### src/rtl/mips_pkg.sv
// Shared definitions for the MIPS32 front end: IF state encoding, reset/exception
// vectors and the stall-vector bit owned by the fetch stage.
package mips_pkg;

    typedef enum logic [1:0] {
        ST_BOOT  = 2'd0,
        ST_FETCH = 2'd1,
        ST_WAIT  = 2'd2,
        ST_VALID = 2'd3
    } if_state_e;

    localparam logic [31:0] RESET_PC_DEF   = 32'h0000_3000;
    localparam logic [31:0] EXC_VECTOR_DEF = 32'h0000_3180;
    localparam int          STALL_IF       = 0;

    function automatic logic is_misaligned(input logic [31:0] addr);
        return addr[1:0] != 2'b00;
    endfunction

endpackage

### src/rtl/if_fetch_unit_if.sv
// Instruction-memory request/grant/response channel between the fetch stage
// (master) and the instruction memory (slave).
interface if_fetch_unit_if;
    logic        imem_req;
    logic [31:0] imem_addr;
    logic        imem_gnt;
    logic        imem_rvalid;
    logic [31:0] imem_rdata;

    modport master (output imem_req, output imem_addr,
                    input  imem_gnt, input imem_rvalid, input imem_rdata);
    modport slave  (input  imem_req, input imem_addr,
                    output imem_gnt, output imem_rvalid, output imem_rdata);
endinterface

### src/rtl/if_redirect_latch.sv
// Holds a redirect that cannot be applied yet (pending PC + kill of an in-flight
// fetch) and substitutes the exception vector for misaligned targets.
module if_redirect_latch
    import mips_pkg::*;
#(
    parameter logic [31:0] EXC_VECTOR = EXC_VECTOR_DEF
) (
    input  logic        clk,
    input  logic        rst,
    input  logic        redirect_valid,
    input  logic [31:0] redirect_pc,
    input  logic        capture,
    input  logic        arm_kill,
    input  logic        clear,
    output logic [31:0] target,
    output logic [31:0] pending_pc,
    output logic        pending_valid,
    output logic        kill,
    output logic        misalign_exc
);

    logic [31:0] pending_pc_q, pending_pc_d;
    logic        pending_valid_q, pending_valid_d;
    logic        kill_q, kill_d;
    logic        misalign_q, misalign_d;

    always_comb begin
        target          = is_misaligned(redirect_pc) ? EXC_VECTOR : redirect_pc;
        pending_pc_d    = pending_pc_q;
        pending_valid_d = pending_valid_q;
        kill_d          = kill_q;
        misalign_d      = redirect_valid && is_misaligned(redirect_pc);
        // Consuming the pending target wins; a newer capture simply overwrites an older one.
        if (clear) begin
            pending_valid_d = 1'b0;
            kill_d          = 1'b0;
        end else if (capture) begin
            pending_pc_d    = target;
            pending_valid_d = 1'b1;
            if (arm_kill) begin
                kill_d = 1'b1;
            end
        end
    end

    always_ff @(posedge clk or posedge rst) begin
        if (rst) begin
            pending_pc_q    <= '0;
            pending_valid_q <= 1'b0;
            kill_q          <= 1'b0;
            misalign_q      <= 1'b0;
        end else begin
            pending_pc_q    <= pending_pc_d;
            pending_valid_q <= pending_valid_d;
            kill_q          <= kill_d;
            misalign_q      <= misalign_d;
        end
    end

    assign pending_pc    = pending_pc_q;
    assign pending_valid = pending_valid_q;
    assign kill          = kill_q;
    assign misalign_exc  = misalign_q;

endmodule

### src/rtl/if_fetch_unit.sv
// MIPS32 instruction-fetch stage: owns the PC, runs one fetch at a time over the
// imem handshake and presents the result to the IF/ID register.
module if_fetch_unit
    import mips_pkg::*;
#(
    parameter logic [31:0] RESET_PC   = RESET_PC_DEF,
    parameter logic [31:0] EXC_VECTOR = EXC_VECTOR_DEF
) (
    input  logic                   clk,
    input  logic                   rst,
    input  logic [3:0]             stall,
    input  logic                   redirect_valid,
    input  logic [31:0]            redirect_pc,
    if_fetch_unit_if.master        imem,
    output logic [31:0]            if_pc,
    output logic [31:0]            if_pc_plus_4,
    output logic [31:0]            if_inst,
    output logic                   if_valid,
    output logic                   stallreq_if,
    output logic                   misalign_exc
);

    if_state_e   state_q, state_d;
    logic [31:0] pc_q, pc_d;
    logic [31:0] if_pc_q, if_pc_d;
    logic [31:0] if_pc_plus_4_q, if_pc_plus_4_d;
    logic [31:0] if_inst_q, if_inst_d;
    logic        if_valid_q, if_valid_d;

    logic        lat_capture, lat_arm_kill, lat_clear;
    logic [31:0] redir_target, pending_pc;
    logic        pending_valid, kill;

    logic        unused_stall;
    assign unused_stall = ^stall[3:1];

    if_redirect_latch #(.EXC_VECTOR(EXC_VECTOR)) u_redirect (
        .clk            (clk),
        .rst            (rst),
        .redirect_valid (redirect_valid),
        .redirect_pc    (redirect_pc),
        .capture        (lat_capture),
        .arm_kill       (lat_arm_kill),
        .clear          (lat_clear),
        .target         (redir_target),
        .pending_pc     (pending_pc),
        .pending_valid  (pending_valid),
        .kill           (kill),
        .misalign_exc   (misalign_exc)
    );

    always_comb begin
        state_d        = state_q;
        pc_d           = pc_q;
        if_pc_d        = if_pc_q;
        if_pc_plus_4_d = if_pc_plus_4_q;
        if_inst_d      = if_inst_q;
        if_valid_d     = if_valid_q;
        lat_capture    = 1'b0;
        lat_arm_kill   = 1'b0;
        lat_clear      = 1'b0;
        case (state_q)
            ST_BOOT: begin
                state_d = ST_FETCH;
                if (redirect_valid) begin
                    pc_d = redir_target;
                end
            end
            ST_FETCH: begin
                if (imem.imem_gnt) begin
                    state_d = ST_WAIT;
                    // Granted in the same cycle as a redirect: let it complete, then drop it.
                    if (redirect_valid) begin
                        lat_capture  = 1'b1;
                        lat_arm_kill = 1'b1;
                    end
                end else if (redirect_valid) begin
                    pc_d = redir_target;
                end
            end
            ST_WAIT: begin
                if (imem.imem_rvalid) begin
                    lat_clear = 1'b1;
                    state_d   = ST_FETCH;
                    if (redirect_valid) begin
                        pc_d = redir_target;
                    end else if (kill) begin
                        pc_d = pending_pc;
                    end else begin
                        if_inst_d      = imem.imem_rdata;
                        if_pc_d        = pc_q;
                        if_pc_plus_4_d = pc_q + 32'd4;
                        if_valid_d     = 1'b1;
                        state_d        = ST_VALID;
                    end
                end else if (redirect_valid) begin
                    lat_capture  = 1'b1;
                    lat_arm_kill = 1'b1;
                end
            end
            ST_VALID: begin
                if (stall[STALL_IF]) begin
                    lat_capture = redirect_valid;
                end else begin
                    lat_clear  = 1'b1;
                    if_valid_d = 1'b0;
                    state_d    = ST_FETCH;
                    if (redirect_valid) begin
                        pc_d = redir_target;
                    end else if (pending_valid) begin
                        pc_d = pending_pc;
                    end else begin
                        pc_d = pc_q + 32'd4;
                    end
                end
            end
        endcase
    end

    always_ff @(posedge clk or posedge rst) begin
        if (rst) begin
            state_q        <= ST_BOOT;
            pc_q           <= RESET_PC;
            if_pc_q        <= RESET_PC;
            if_pc_plus_4_q <= RESET_PC + 32'd4;
            if_inst_q      <= '0;
            if_valid_q     <= 1'b0;
        end else begin
            state_q        <= state_d;
            pc_q           <= pc_d;
            if_pc_q        <= if_pc_d;
            if_pc_plus_4_q <= if_pc_plus_4_d;
            if_inst_q      <= if_inst_d;
            if_valid_q     <= if_valid_d;
        end
    end

    assign imem.imem_req  = (state_q == ST_FETCH);
    assign imem.imem_addr = pc_q;
    assign if_pc          = if_pc_q;
    assign if_pc_plus_4   = if_pc_plus_4_q;
    assign if_inst        = if_inst_q;
    assign if_valid       = if_valid_q;
    assign stallreq_if    = (state_q != ST_BOOT) && !if_valid_q;

endmodule

### src/flat_wrapper.sv
// flat-port wrapper written by rule: the top's interface ports become plain ports
module if_fetch_unit_flat import mips_pkg::*;
#(
    parameter logic [31:0] RESET_PC   = RESET_PC_DEF,
    parameter logic [31:0] EXC_VECTOR = EXC_VECTOR_DEF
)
  (clk, rst, stall, redirect_valid, redirect_pc, if_pc, if_pc_plus_4, if_inst, if_valid, stallreq_if, misalign_exc, imem_imem_req, imem_imem_addr, imem_imem_gnt, imem_imem_rvalid, imem_imem_rdata);
  if_fetch_unit_if imem_i ();
  input  logic clk;
  input  logic rst;
  input  logic [3:0] stall;
  input  logic redirect_valid;
  input  logic [31:0] redirect_pc;
  output logic [31:0] if_pc;
  output logic [31:0] if_pc_plus_4;
  output logic [31:0] if_inst;
  output logic if_valid;
  output logic stallreq_if;
  output logic misalign_exc;
  output wire logic [$bits(imem_i.imem_req)-1:0] imem_imem_req;
  output wire logic [$bits(imem_i.imem_addr)-1:0] imem_imem_addr;
  input wire logic [$bits(imem_i.imem_gnt)-1:0] imem_imem_gnt;
  input wire logic [$bits(imem_i.imem_rvalid)-1:0] imem_imem_rvalid;
  input wire logic [$bits(imem_i.imem_rdata)-1:0] imem_imem_rdata;
  assign imem_imem_req = imem_i.imem_req;
  assign imem_imem_addr = imem_i.imem_addr;
  assign imem_i.imem_gnt = imem_imem_gnt;
  assign imem_i.imem_rvalid = imem_imem_rvalid;
  assign imem_i.imem_rdata = imem_imem_rdata;
  if_fetch_unit #(.RESET_PC(RESET_PC), .EXC_VECTOR(EXC_VECTOR)) u_core (.clk(clk), .rst(rst), .stall(stall), .redirect_valid(redirect_valid), .redirect_pc(redirect_pc), .imem(imem_i), .if_pc(if_pc), .if_pc_plus_4(if_pc_plus_4), .if_inst(if_inst), .if_valid(if_valid), .stallreq_if(stallreq_if), .misalign_exc(misalign_exc));
endmodule
### config.mk
export PLATFORM = asap7
export DESIGN_NAME = if_fetch_unit_flat
export DESIGN_NICKNAME = d
export VERILOG_FILES = /design/src/rtl/mips_pkg.sv /design/src/rtl/if_fetch_unit_if.sv /design/src/rtl/if_redirect_latch.sv /design/src/rtl/if_fetch_unit.sv /design/src/flat_wrapper.sv
export SDC_FILE = /design/constraint.sdc
export NUM_CORES = 1
export LEC_CHECK = 0
export ABC_CLOCK_PERIOD_IN_PS = 465
export BUFFER_PORTS_ARGS = -buffer_cell BUFx2_ASAP7_75t_R
export CAP_MARGIN = 20
export CORE_ASPECT_RATIO = 1.5
export CORE_MARGIN = 1
export CORE_UTILIZATION = 45
export CORNER = BC
export DETAILED_ROUTE_END_ITERATION = 8
export PLACE_DENSITY = 0.77
export SKIP_LAST_GASP = 1
export SLEW_MARGIN = 0
export SYNTH_ARGS = -nofsm -noshare
export SYNTH_HDL_FRONTEND = slang
export SYNTH_HIERARCHICAL = 1
export SYNTH_MINIMUM_KEEP_SIZE = 0
export SYNTH_SLANG_ARGS = --single-unit
### constraint.sdc
# times in ps, capacitances in fF
create_clock -name clk -period 465 [get_ports clk]
set_input_delay 46.5 -clock clk [delete_from_list [all_inputs] [get_ports clk]]
set_output_delay 46.5 -clock clk [all_outputs]
set_load 3 [all_outputs]
Word-level counts from Yosys, hierarchy flattened
Cells that the tools add are included.
{ "word_totals": {"inputBits": 73, "regBits": 166, "latchBits": 0, "ramBits": 0, "romBits": 0, "mem_count": 0} }
{ "classes": {"shift": 0, "mul": 0, "n_bitwise": 3, "add_sub_neg": 1, "n_lt_le_gt_ge": 0, "n_reduce_logical": 15, "div_mod_pow": 0, "eq_ne": 10, "muxes": 35} }
{ "op_table": {"columns": ["operator", "count"], "rows": [
  ["$mux W32", 9],
  ["$pmux W32 S4", 1],
  ["$add A32 B3 Y32 const B", 1],
  ["$mux W1", 15],
  ["$mux W2", 5],
  ["$ne A2 B2 Y1 const B", 5],
  ["$reduce_bool A2 Y1", 5],
  ["$pmux W2 S4", 1],
  ["$reduce_and A4 Y1", 2],
  ["$pmux W1 S2", 3],
  ["$reduce_and A5 Y1", 1],
  ["$eq A2 B2 Y1 const B", 2],
  ["$reduce_and A2 Y1", 2],
  ["$ne A3 B3 Y1 const B", 1],
  ["$not A1 Y1", 3],
  ["$pmux W1 S3", 1],
  ["$reduce_and A3 Y1", 1],
  ["$eq A2 B1 Y1 const B", 1],
  ["$logic_and A1 B1 Y1", 2],
  ["$logic_not A2 Y1", 1],
  ["$ne A2 B1 Y1 const B", 1],
  ["$logic_not A1 Y1", 1]
]} }

Longest topological paths before layout
Gate-level depths: netlist (run 1).
{ "depth": {"word_depth": 6, "mapped_depth": 10, "depth_no_buf": 7} }

By module
Netlist (run 1), hierarchy kept.
{ "by_module_without_submodules": {"columns": ["module", "cells_per_inst", "n_inst", "area_each_um2", "seq_area_each_um2"], "rows": [
  ["if_fetch_unit", 842, 1, 113.491, 48.901],
  ["if_redirect_latch", 184, 1, 25.078, 12.510]
]} }

Worst setup path before layout (run 1)
No wires, ideal clock.
{ "synth_path": {"path_kind": "register to register", "start": "reg u_core.pc_q[4], in the netlist u_core/imem.imem_addr[4]", "end": "reg u_core.pc_q[31], in the netlist u_core/imem.imem_addr[31]", "slack_ps": 194.3, "required_time_ps": 459.7, "arrival_ps": 265.4, "setup_time_ps": 5.3, "stages_incl_launch_ff": 9, "cell_sequence": "DFFASRHQNx1 OR5x1 BUFx6f OR5x1 BUFx6f OR3x2 OR5x1 OA211x2 OA22x2"} }
{ "synth_between": {"elab_chain_len": 5} }
{ "synth_rtl": {"columns": ["element", "line", "source"], "rows": [
  ["start: declaration", "if_fetch_unit.sv:24", "logic [31:0] pc_q, pc_d;"],
  ["start signal: assignment", "if_fetch_unit.sv:130", "pc_q <= pc_d;"],
  ["$add A32 B3 Y32", "if_fetch_unit.sv:113", "pc_d = pc_q + 32'd4;"],
  ["$mux W32", "if_fetch_unit.sv:110", "end else if (pending_valid) begin"],
  ["$mux W32", "if_fetch_unit.sv:108", "if (redirect_valid) begin"],
  ["$mux W32", "if_fetch_unit.sv:102", "if (stall[STALL_IF]) begin"],
  ["$pmux W32 S4", "if_fetch_unit.sv:62", "case (state_q)"]
]} }
No other way between the ends. The select of a mux whose other input is x is not followed.
A chain may end at the register's enable or synchronous reset.

Worst setup path in the final report (run 1)
{ "layout_path": {"start": "reg u_core.pc_q[3], in the netlist u_core/imem.imem_addr[3]", "end": "reg u_core.pc_q[31], in the netlist u_core/imem.imem_addr[31]"} }
Same word-level chain as after synthesis.

==> metrics, run 1 <==
status completed; crit-path max FO 17; cell internal pwr 0.002009 W; Clk Tree Root Cell BUFx8; CP peak stage delay 72 ps; Starting Density 45.57%; Port-buffer cells approximately 200; actual slew at the worst max-slew pin 226.0 ps; Setup TNS 0 ps; CP required around 520 ps; Max-Cap Viols 0; Netlist cell types 37; most used cell along the critical path OR5x1; H-tree Lvls 4; worst vdd ir 4.696 mV; ys flop type DFFASRHQNx1; Die Area 383.5 µm²; Hold Crit Class input port to asynchronous set/reset pin; CP arrival roughly 390 ps; final setup vio count 0; Final Skew approximately 8 ps; Crit path buffers/inverters 1; Layout Area Growth over Synthesis 19.93%; final worst path period share 71.94%; clock buffer count from CTS 17; Via Count 10.33k; max_slew headroom 29.36%; commonest non-fill, non-tap cell in the layout BUFx2; count of nets after finishing about 1.4k; ant diodes 0; async set-reset flop share out of synthesis 100.0%; Max clock buf depth 2; global-route usage over all layers 9.838%; NetSw 0.001274 W; power per cell area around 20,000 nW/µm²; clock power share 18.1%; first-pass GRT wire length 4877 µm; # fillers 1,618; vias in the first global route 9,269; Setup crit end kind flip-flop; Max Freq 2990 MHz; Die Width about 16 µm; Seq/Total Area, Yosys 44.32%; gr ovfl total 0; DRT Wirelength 3145 µm; crit path kind flip-flop to flip-flop; Static Leak roughly 85 nW; Post-DRT Antenna Nets 0; share of layout cells above drive strength 1 between 40% and 50%; Pins Over Slew Limit 0; cell count after synthesis between 1k and 1.5k; yosys warns 34; Initial DRT Pass Iterations 5; Reg clk slew, reported paths 11 ps; Worst path slowest cell OR5x1; cell area after synthesis 138.6 µm²; Final Hold Vio Count 0; Flop pwr share 31.9%; largest net degree at the start of global routing 66; routed len/inst 2.083 µm; Layout Utilization between 50% and 60%; CTS tree built; Rows 79; FF+latch count, synth 162; detailed placement HPWL 2367 µm; TritonCTS Sinks 162; die height 23.49 µm; Worst-Skew Late Latency approximately 63 ps; Net Sw Frac 38.81%; residual DRC count 0; fin crit period roughly 330 ps; core area 304.1 µm²; most frequent cells in the layout BUFx2 (204), INVx1 (172), DFFASRHQNx1 (162), TIEHIx1 (162), OA21x2 (105); Initial DRC Count 279; drt via density between 6 and 7; routability cong. roughly 0.57; Worst Setup Start Kind flip-flop; Worst path top cell family by delay simple AND/OR/NAND/NOR gates; I/O pin total 205; syn avg cell area about 0.14 µm²; critical-path cell list OR5x1 > BUFx3 > OR5x1 > OR3x2 > OR5x1 > OA211x2 > OA22x2; Comb power frac roughly half; RSZ-0062 raised after global routing no
==> synthesized netlist by cell type, types with 3 or more instances <==
library cell / number / area share [%]
XNOR2x2: 20 / 2.3
NAND2x1: 50 / 3.2
AOI22x1: 4 / 0.42
OR5x1: 5 / 0.42
BUFx4f: 4 / 0.34
AND4x2: 4 / 0.34
AO221x1: 26 / 2.7
NOR2x1: 13 / 0.82
OR3x4: 3 / 0.28
AO21x2: 22 / 1.6
DFFASRHQNx1: 162 / 44
OAI21x1: 9 / 0.76
OR2x2: 43 / 2.7
AO21x1: 84 / 5.3
AND3x1: 11 / 0.69
BUFx6f: 7 / 0.74
OR3x1: 18 / 1.1
NOR3x1: 7 / 0.81
OR4x1: 9 / 0.66
OA21x2: 105 / 7.7
AND2x2: 67 / 4.2
INVx1: 173 / 5.5
BUFx2: 71 / 3.7
BUFx3: 3 / 0.19
OR3x2: 7 / 0.52
OR4x2: 4 / 0.34
OA211x2: 15 / 1.3
AND4x1: 27 / 2.0
AO22x1: 34 / 3.2
OA22x2: 10 / 1.1
==> cell type report <==
type | instances | area (µm²) | area share [%]
clock buffers | 20 | 5.628 | 3.387
clock inverters | 12 | 1.006 | 0.6054
inverters | 174 | 7.655 | 4.606
multi-input cells | 602 | 62.49 | 37.60
flip-flops and latches | 162 | 61.41 | 36.95
well taps | 158 | 4.607 | 2.772
tie cells | 166 | 7.261 | 4.369
repair buffers | 216 | 16.13 | 9.703
==> registers in the layout (all words and copies together) (netlist names) <==
signal                           cells
u_core/u_redirect/misalign_exc       1
u_core/if_pc                        32
u_core/if_pc_plus_4                 30
u_core/u_redirect/pending_valid      1
u_core/imem.imem_addr               32
u_core/u_redirect/kill               1
u_core/u_redirect/pending_pc        30
u_core/state_q                       2
u_core/if_valid                      1
u_core/if_inst                      32
==> tightest hold or removal path, stage by stage <==
cell,delay (ps)
BUFx2,10
BUFx2,14
INVx3,23
==> path summary, 6_finish.rpt <==
kind	startpoint	to	slack, ps	cells after the start
worst max-delay path	u_core/imem.imem_addr[3]	u_core/imem.imem_addr[31]	130	7
worst min-delay path	rst	u_core/if_pc_plus_4[5]	7	3
worst max register to register	u_core/imem.imem_addr[3]	u_core/imem.imem_addr[31]	130	7
max in group asynchronous	rst	u_core/if_pc[12]	334	3
worst min register to register	u_core/imem.imem_addr[10]	u_core/if_pc[10]	47	2
min in group clk	redirect_pc[11]	u_core/u_redirect/pending_pc[11]	7	3
==> power groups by stage <==
stage | Clock (W) | Combinational (W) | Sequential (W)
floorplan | 0 | 0.00135 | 0.00100
global placement | 0 | 0.00162 | 0.00105
detailed placement | 0 | 0.00164 | 0.00106
CTS | 0.000599 | 0.00164 | 0.00105
global route | 0.000618 | 0.00171 | 0.00106
finish | 0.000595 | 0.00164 | 0.00105
==> logic make-up after synthesis <==
logic type,after synthesis,synth area share (%)
simple gates,269,18.21
flops,162,44.32
xor+xnor,21,2.431
compound gates,312,24.44
buf+inv,259,10.50
other cells,3,0.09470
==> repair_timing <==
item | 4_1_cts | 5_1_grt
setup buffers | 0 | 0
gates resized for setup | 0 | 0
hold endpoints to repair | 0 | 2
hold buffers | 0 | 1
==> metal layers <==
metal	global-route usage, %	vias to the layer above	routed length [µm]	share of wire (%)
M7	0	-	0	0
M6	0	0	0	0
M5	3.304	0	123	3.9
M4	3.325	130	355	11
M3	19.61	703	1554	49
M2	22.17	5629	1111	35
M1	-	3869	-	-
==> metrics by stage <==
step           cells  setup WS (ps)  instance area, µm²  hold WS (ps)  power [W]
3_3_place_gp    1477          141.2               159.5         47.72   0.002677
6_report        1510          130.5               166.2         6.680   0.003284
3_5_place_dp    1477          139.5               159.5         47.79   0.002695
2_1_floorplan   1189          75.85               145.7         46.04   0.002348
4_1_cts         1509          134.4               166.1         2.869   0.003289
5_1_grt         1510          125.3               166.2         5.646   0.003387
(Power assumes the default switching activity.)
==> run 2: changes to the inputs <==
--- a/config.mk
+++ b/config.mk
@@ -5,7 +5,8 @@
 export SDC_FILE = /design/constraint.sdc
 export NUM_CORES = 1
 export LEC_CHECK = 0
-export ABC_CLOCK_PERIOD_IN_PS = 465
+export ABC_AREA = 1
+export ABC_CLOCK_PERIOD_IN_PS = 290
 export BUFFER_PORTS_ARGS = -buffer_cell BUFx2_ASAP7_75t_R
 export CAP_MARGIN = 20
 export CORE_ASPECT_RATIO = 1.5
@@ -13,7 +14,7 @@
 export CORE_UTILIZATION = 45
 export CORNER = BC
 export DETAILED_ROUTE_END_ITERATION = 8
-export PLACE_DENSITY = 0.77
+export PLACE_DENSITY = 0.79
 export SKIP_LAST_GASP = 1
 export SLEW_MARGIN = 0
 export SYNTH_ARGS = -nofsm -noshare
==> constraint.sdc (replaced) <==
# times in ps, capacitances in fF
create_clock -name clk -period 290 [get_ports clk]
set_input_delay 29 -clock clk [delete_from_list [all_inputs] [get_ports clk]]
set_output_delay 29 -clock clk [all_outputs]
set_load 3 [all_outputs]
==> run 2 against run 1 <==
Effect of this change: register-to-register slack lost 98 ps; fmax grew 30%; final area grew 13%; combinational power grew 86%; synthesized area grew 6.5%; core utilization grew 3.6 points; worst hold slack lost 1.6 ps.
==> metrics, run 2 <==
Pins Over Slew Limit 0; Post-synth top cells INVx1 (186), NOR2x1 (180), DFFASRHQNx1 (162); post-cts sizing count 0; CP required ~330 ps; Reg clk slew, reported paths slightly above 10 ps; share of layout cells above drive strength 1 33.94%; Hold Crit Class input port to flip-flop; power per cell area 30,970 nW/µm²; Port-buffer cells 201; final worst path period share 88.81%; first-pass GRT wire length approximately 5200 µm; residual DRC count 0; RSZ-0062 raised after global routing no; Worst Setup Start Kind flip-flop; Die Width 16.79 µm; Layout Utilization approximately three fifths; Post-Layout Cell Count 1,768; pre-CTS setup slack 40.10 ps; top area cells in the synthesized netlist DFFASRHQNx1 (42%), NOR2x1 (11%), AOI21x1 (7.3%); post-CTS setup buffer count 0; Seq/Total Area, Yosys between 40% and 50%; Area after DPL 170.9 µm²; count of nets after finishing 1,666; CP arrival 301 ps; I/O pin total 205; Final Skew 5.214 ps; routed len/inst 1.838 µm; H-tree Lvls 4; final setup vio count 0; most common cell in the netlist INVx1; Setup TNS 0 ps; ant diodes 0; async set-reset flop share out of synthesis 100.0%; core area 322.4 µm²; Initial DRT Pass Iterations 4; max_slew headroom 55.47%; Layout Area Growth over Synthesis 27.27%; FF+latch count, synth 162; global-route usage over all layers 9.839%; drt via density ~6.1; gr ovfl total 0; Via Count 10.85k; largest net degree at the start of global routing 56; Rows ~80; post-synth top area share 41.60%; yosys warns 34; routability cong. 0.5468; Max Freq 3883 MHz; Final Hold Vio Count 0; Die Area 406.0 µm²; Netlist cell types 31; cell area after synthesis 147.6 µm²; # fillers 1,658; crit-path max FO 6; setup ws final 32.44 ps; cell count after synthesis approximately 1.1k; crit path kind flip-flop to flip-flop; Synth area leader DFFASRHQNx1; Initial DRC Count 171; actual slew at the worst max-slew pin 142.5 ps; worst vdd ir 11.26 mV; fin crit period roughly 260 ps; Worst-Skew Late Latency 61 ps; multi-input logic area approximately 70 µm²; Storage cell area around 61 µm²; commonest non-fill, non-tap cell in the layout BUFx2; Post-DRT Antenna Nets 0; vias in the first global route 10.22k; die height ~24 µm; CTS tree built; clock buffer count from CTS 17; Max-Cap Viols 0; Static Leak 90.22 nW; ys flop type DFFASRHQNx1; status completed; DRT Wirelength 3250 µm; detailed placement HPWL 2535 µm; Starting Density between 40% and 50%; most frequent cells in the layout BUFx2 (337), INVx1 (184), NOR2x1 (180), DFFASRHQNx1 (162), TIEHIx1 (162); Setup crit end kind flip-flop; design area around 190 µm²; Max clock buf depth 2; TritonCTS Sinks 162; Placed Instances 1,601; syn avg cell area 0.1324 µm²; Clk Tree Root Cell BUFx8
## run 2: changes by cell type after synthesis, sizes merged, moves of 28 or more
cell,change
AO22,-28
INV,+37
AOI21,+92
NOR2,+171
OA21,-81
OAI21,+43
AND4,-31
OR2,-42
## run 2: worst paths after layout
check,from,to,slack [ps],cells past startpoint
hold reg to reg,u_core/if_pc_plus_4[2],u_core/if_pc_plus_4[2],41,1
setup reg to reg,u_core/imem.imem_addr[2],u_core/imem.imem_addr[31],32,9
hold / removal,imem_imem_rdata[31],u_core/if_inst[31],5,4
min in group asynchronous,rst,u_core/imem.imem_addr[26],6,3
max in group asynchronous,rst,u_core/if_pc_plus_4[7],195,4
setup / recovery,u_core/imem.imem_addr[2],u_core/imem.imem_addr[31],32,9
## run 2: metal layers
layer	track usage [%]	wire [µm]	up-vias
M1	-	-	4262
M2	20.77	1131	5879
M3	21.48	1708	595
M4	2.675	295	118
M5	2.955	115	0
M6	0	0	0
M7	0	0	-
## run 2: through the flow
step	power, W	hold WS (ps)
global route	0.006019	3.274
detailed placement	0.004802	40.63
global placement	0.004761	39.71
CTS	0.005835	1.865
floorplan	0.004184	28.54
finish	0.005820	5.048
## run 2: logic make-up after synthesis
group / after synthesis / share of synthesized area, %
AO/OA/AOI/OAI: 330 / 24.97
XOR/XNOR: 18 / 1.955
buffers and inverters: 277 / 10.85
flip-flops: 162 / 41.60
other: 3 / 0.08888
AND/OR/NAND/NOR: 325 / 20.54
## run 2: what timing repair did
action	CTS	global route
hold endpoints to repair	101	0
hold buffers	135	0
setup endpoints to repair	0	0
## run 2: power breakdown
group          internal, W  switching (W)  total [W]
clock network     0.000598       0.000393   0.000991
logic              0.00122        0.00183    0.00305
registers          0.00147       0.000310    0.00178
## run 2: area by class of cell
cell class / count / share of cell area, %
Tap cell: 162 / 2.514
Sequential cell: 162 / 32.68
Inverter: 211 / 5.191
Tie cell: 166 / 3.864
Clock buffer: 20 / 3.081
Clock inverter: 12 / 0.7217
Timing Repair Buffer: 362 / 14.59
Multi-Input combinational cell: 673 / 37.36
## run 2: worst max-delay path, cell delays in order, from the launching register on
cell and delay, ps:
DFFASRHQNx1 54, NOR2x1 25, NAND2x1 23, NOR2x1 22
NAND2x1 35, NOR2x1 20, XOR2x2 27, AOI21x1 11
OAI21x1 9, AOI21x1 11
==> run 3: changes to the inputs <==
--- a/config.mk
+++ b/config.mk
@@ -14,6 +14,7 @@
 export CORE_UTILIZATION = 45
 export CORNER = BC
 export DETAILED_ROUTE_END_ITERATION = 8
+export MAX_ROUTING_LAYER = M5
 export PLACE_DENSITY = 0.79
 export SKIP_LAST_GASP = 1
 export SLEW_MARGIN = 0
==> run 3 against run 2 <==
Effect of this change: setup slack lost 4.7 ps; wire length decreased by 0.46%; largest power group unchanged; total power grew 0.75%.
==> metrics, run 3 (synthesis gave the netlist of run 2 again) <==
Die Width 16.79 µm; crit-path max FO 26; Max Freq 3813 MHz; Tot Pwr 0.005863 W; Via Count roughly 11k; Post-DRT Antenna Nets 0; clock power share approximately 18%; Layout Area Growth over Synthesis 27.44%; first-pass GRT wire length 5171 µm; commonest non-fill, non-tap cell in the layout BUFx2; design area 188.2 µm²; core area 322.4 µm²; vias in the first global route roughly 10k; crit path kind flip-flop to flip-flop; Flop pwr share 30.4%; power per cell area a little over 30,000 nW/µm²; H-tree Lvls 4; routed len/inst 1.829 µm; Starting Density between 40% and 50%; fin crit period ~260 ps; CP required 333 ps; detailed placement HPWL 2524 µm; RSZ-0062 raised after global routing no; routability cong. slightly below 0.6; final worst path period share about nine tenths; gr ovfl total 0; share of layout cells above drive strength 1 between 30% and 40%; DRT Wirelength between 3000 and 4000 µm; Die Area ~400 µm²; TritonCTS Sinks about 160; Worst Setup Start Kind flip-flop; Clk Tree Root Cell BUFx8; clock buffer count from CTS 17; most frequent cells in the layout BUFx2 (337), INVx1 (184), NOR2x1 (180), DFFASRHQNx1 (162), TIEHIx1 (162); Initial DRT Pass Iterations 3; Area after DPL 170.9 µm²; residual DRC count 0; Placed Instances 1,602; actual slew at the worst max-slew pin approximately 150 ps; status completed; global-route usage over all layers 12.84%; Max-Cap Viols 0; Static Leak roughly 90 nW; Max clock buf depth 2; largest net degree at the start of global routing 64; Hold Crit Class input port to asynchronous set/reset pin; die height 24.18 µm; Final Hold Vio Count 0; Layout Utilization 58.36%; NetSw around 0.0025 W; Reg clk slew, reported paths between 10 and 15 ps; Final Skew 5.948 ps; Port-buffer cells 201; CTS tree built; Post-Layout Cell Count 1,769; Net Sw Frac a little over two fifths; Comb power frac about 52%; count of nets after finishing 1,667; I/O pin total 205; Initial DRC Count 232; cell internal pwr 0.003341 W; CP arrival a little over 300 ps; final setup vio count 0; drt via density 6.111; ant diodes 0; Worst-Skew Late Latency 61 ps; Setup TNS 0 ps; post-CTS setup buffer count 0; Setup crit end kind flip-flop; max_slew headroom about 54%; worst vdd ir 11.77 mV; Rows between 80 and 90; Pins Over Slew Limit 0
## run 3: changes by cell type in the layout (fill, tap and decap cells not counted)
| cell | change |
|---|---|
| BUFx8 | +1 |
| BUFx3 | +3 |
| BUFx12 | +2 |
| INVx5 | -5 |
| INVx4 | +1 |
| BUFx6f | -2 |
| INVx3 | +1 |
## run 3: layer usage
layer	global-route usage (%)	wire, µm
M3	21.30	1675
M7	-	0
M4	2.415	258
M5	2.886	115
M2	21.30	1186
M6	-	0
## run 3: area by class of cell
type	instances	area, µm²
Inverter	211	9.754
Fill cell	1659	134.3
Clock inverter	9	1.006
Clock buffer	23	6.430
Tie cell	166	7.261
Tap cell	162	4.724
Sequential cell	162	61.41
Timing Repair Buffer	363	27.38
Multi-Input combinational cell	673	70.19
## run 3: power groups by stage
stage | Sequential, W | Clock [W] | Combinational (W)
final | 0.00178 | 0.00102 | 0.00306
after global routing | 0.00180 | 0.00107 | 0.00319
after CTS | 0.00178 | 0.00104 | 0.00305
after detailed placement | 0.00180 | 0 | 0.00300
after global placement | 0.00179 | 0 | 0.00297
after floorplan | 0.00176 | 0 | 0.00243
## run 3: final timing paths
path,slack (ps),to,cells after the start,from
min reg2reg,41,u_core/if_pc_plus_4[2],1,u_core/if_pc_plus_4[2]
max in group asynchronous,199,u_core/imem.imem_addr[13],5,rst
min,5,u_core/imem.imem_addr[26],4,rst
min in group clk,5,u_core/imem.imem_addr[3],4,redirect_valid
max,28,u_core/u_redirect/pending_pc[24],7,u_core/state_q[1]
max reg2reg,28,u_core/u_redirect/pending_pc[24],7,u_core/state_q[1]
## run 3: timing repair
item | CTS | global route
hold endpoints to repair | 99 | 0
hold buffers | 135 | 0
gates resized for setup | 0 | 0
## run 3: through the flow
stage | hold slack (ps) | worst slack, ps
final | 4.535 | 27.76
after global routing | 3.025 | 21.06
after CTS | 0.6830 | 29.20
after detailed placement | 40.27 | 37.85
after global placement | 39.59 | 40.58
after floorplan | 28.54 | 54.16
## run 3: worst max-delay path: stages, from the launching register on
cell,delay [ps]
DFFASRHQNx1,59
INVx1,26
AND3x1,27
OR3x1,21
AND2x2,23
BUFx3,40
AOI21x1,19
AOI21x1,12
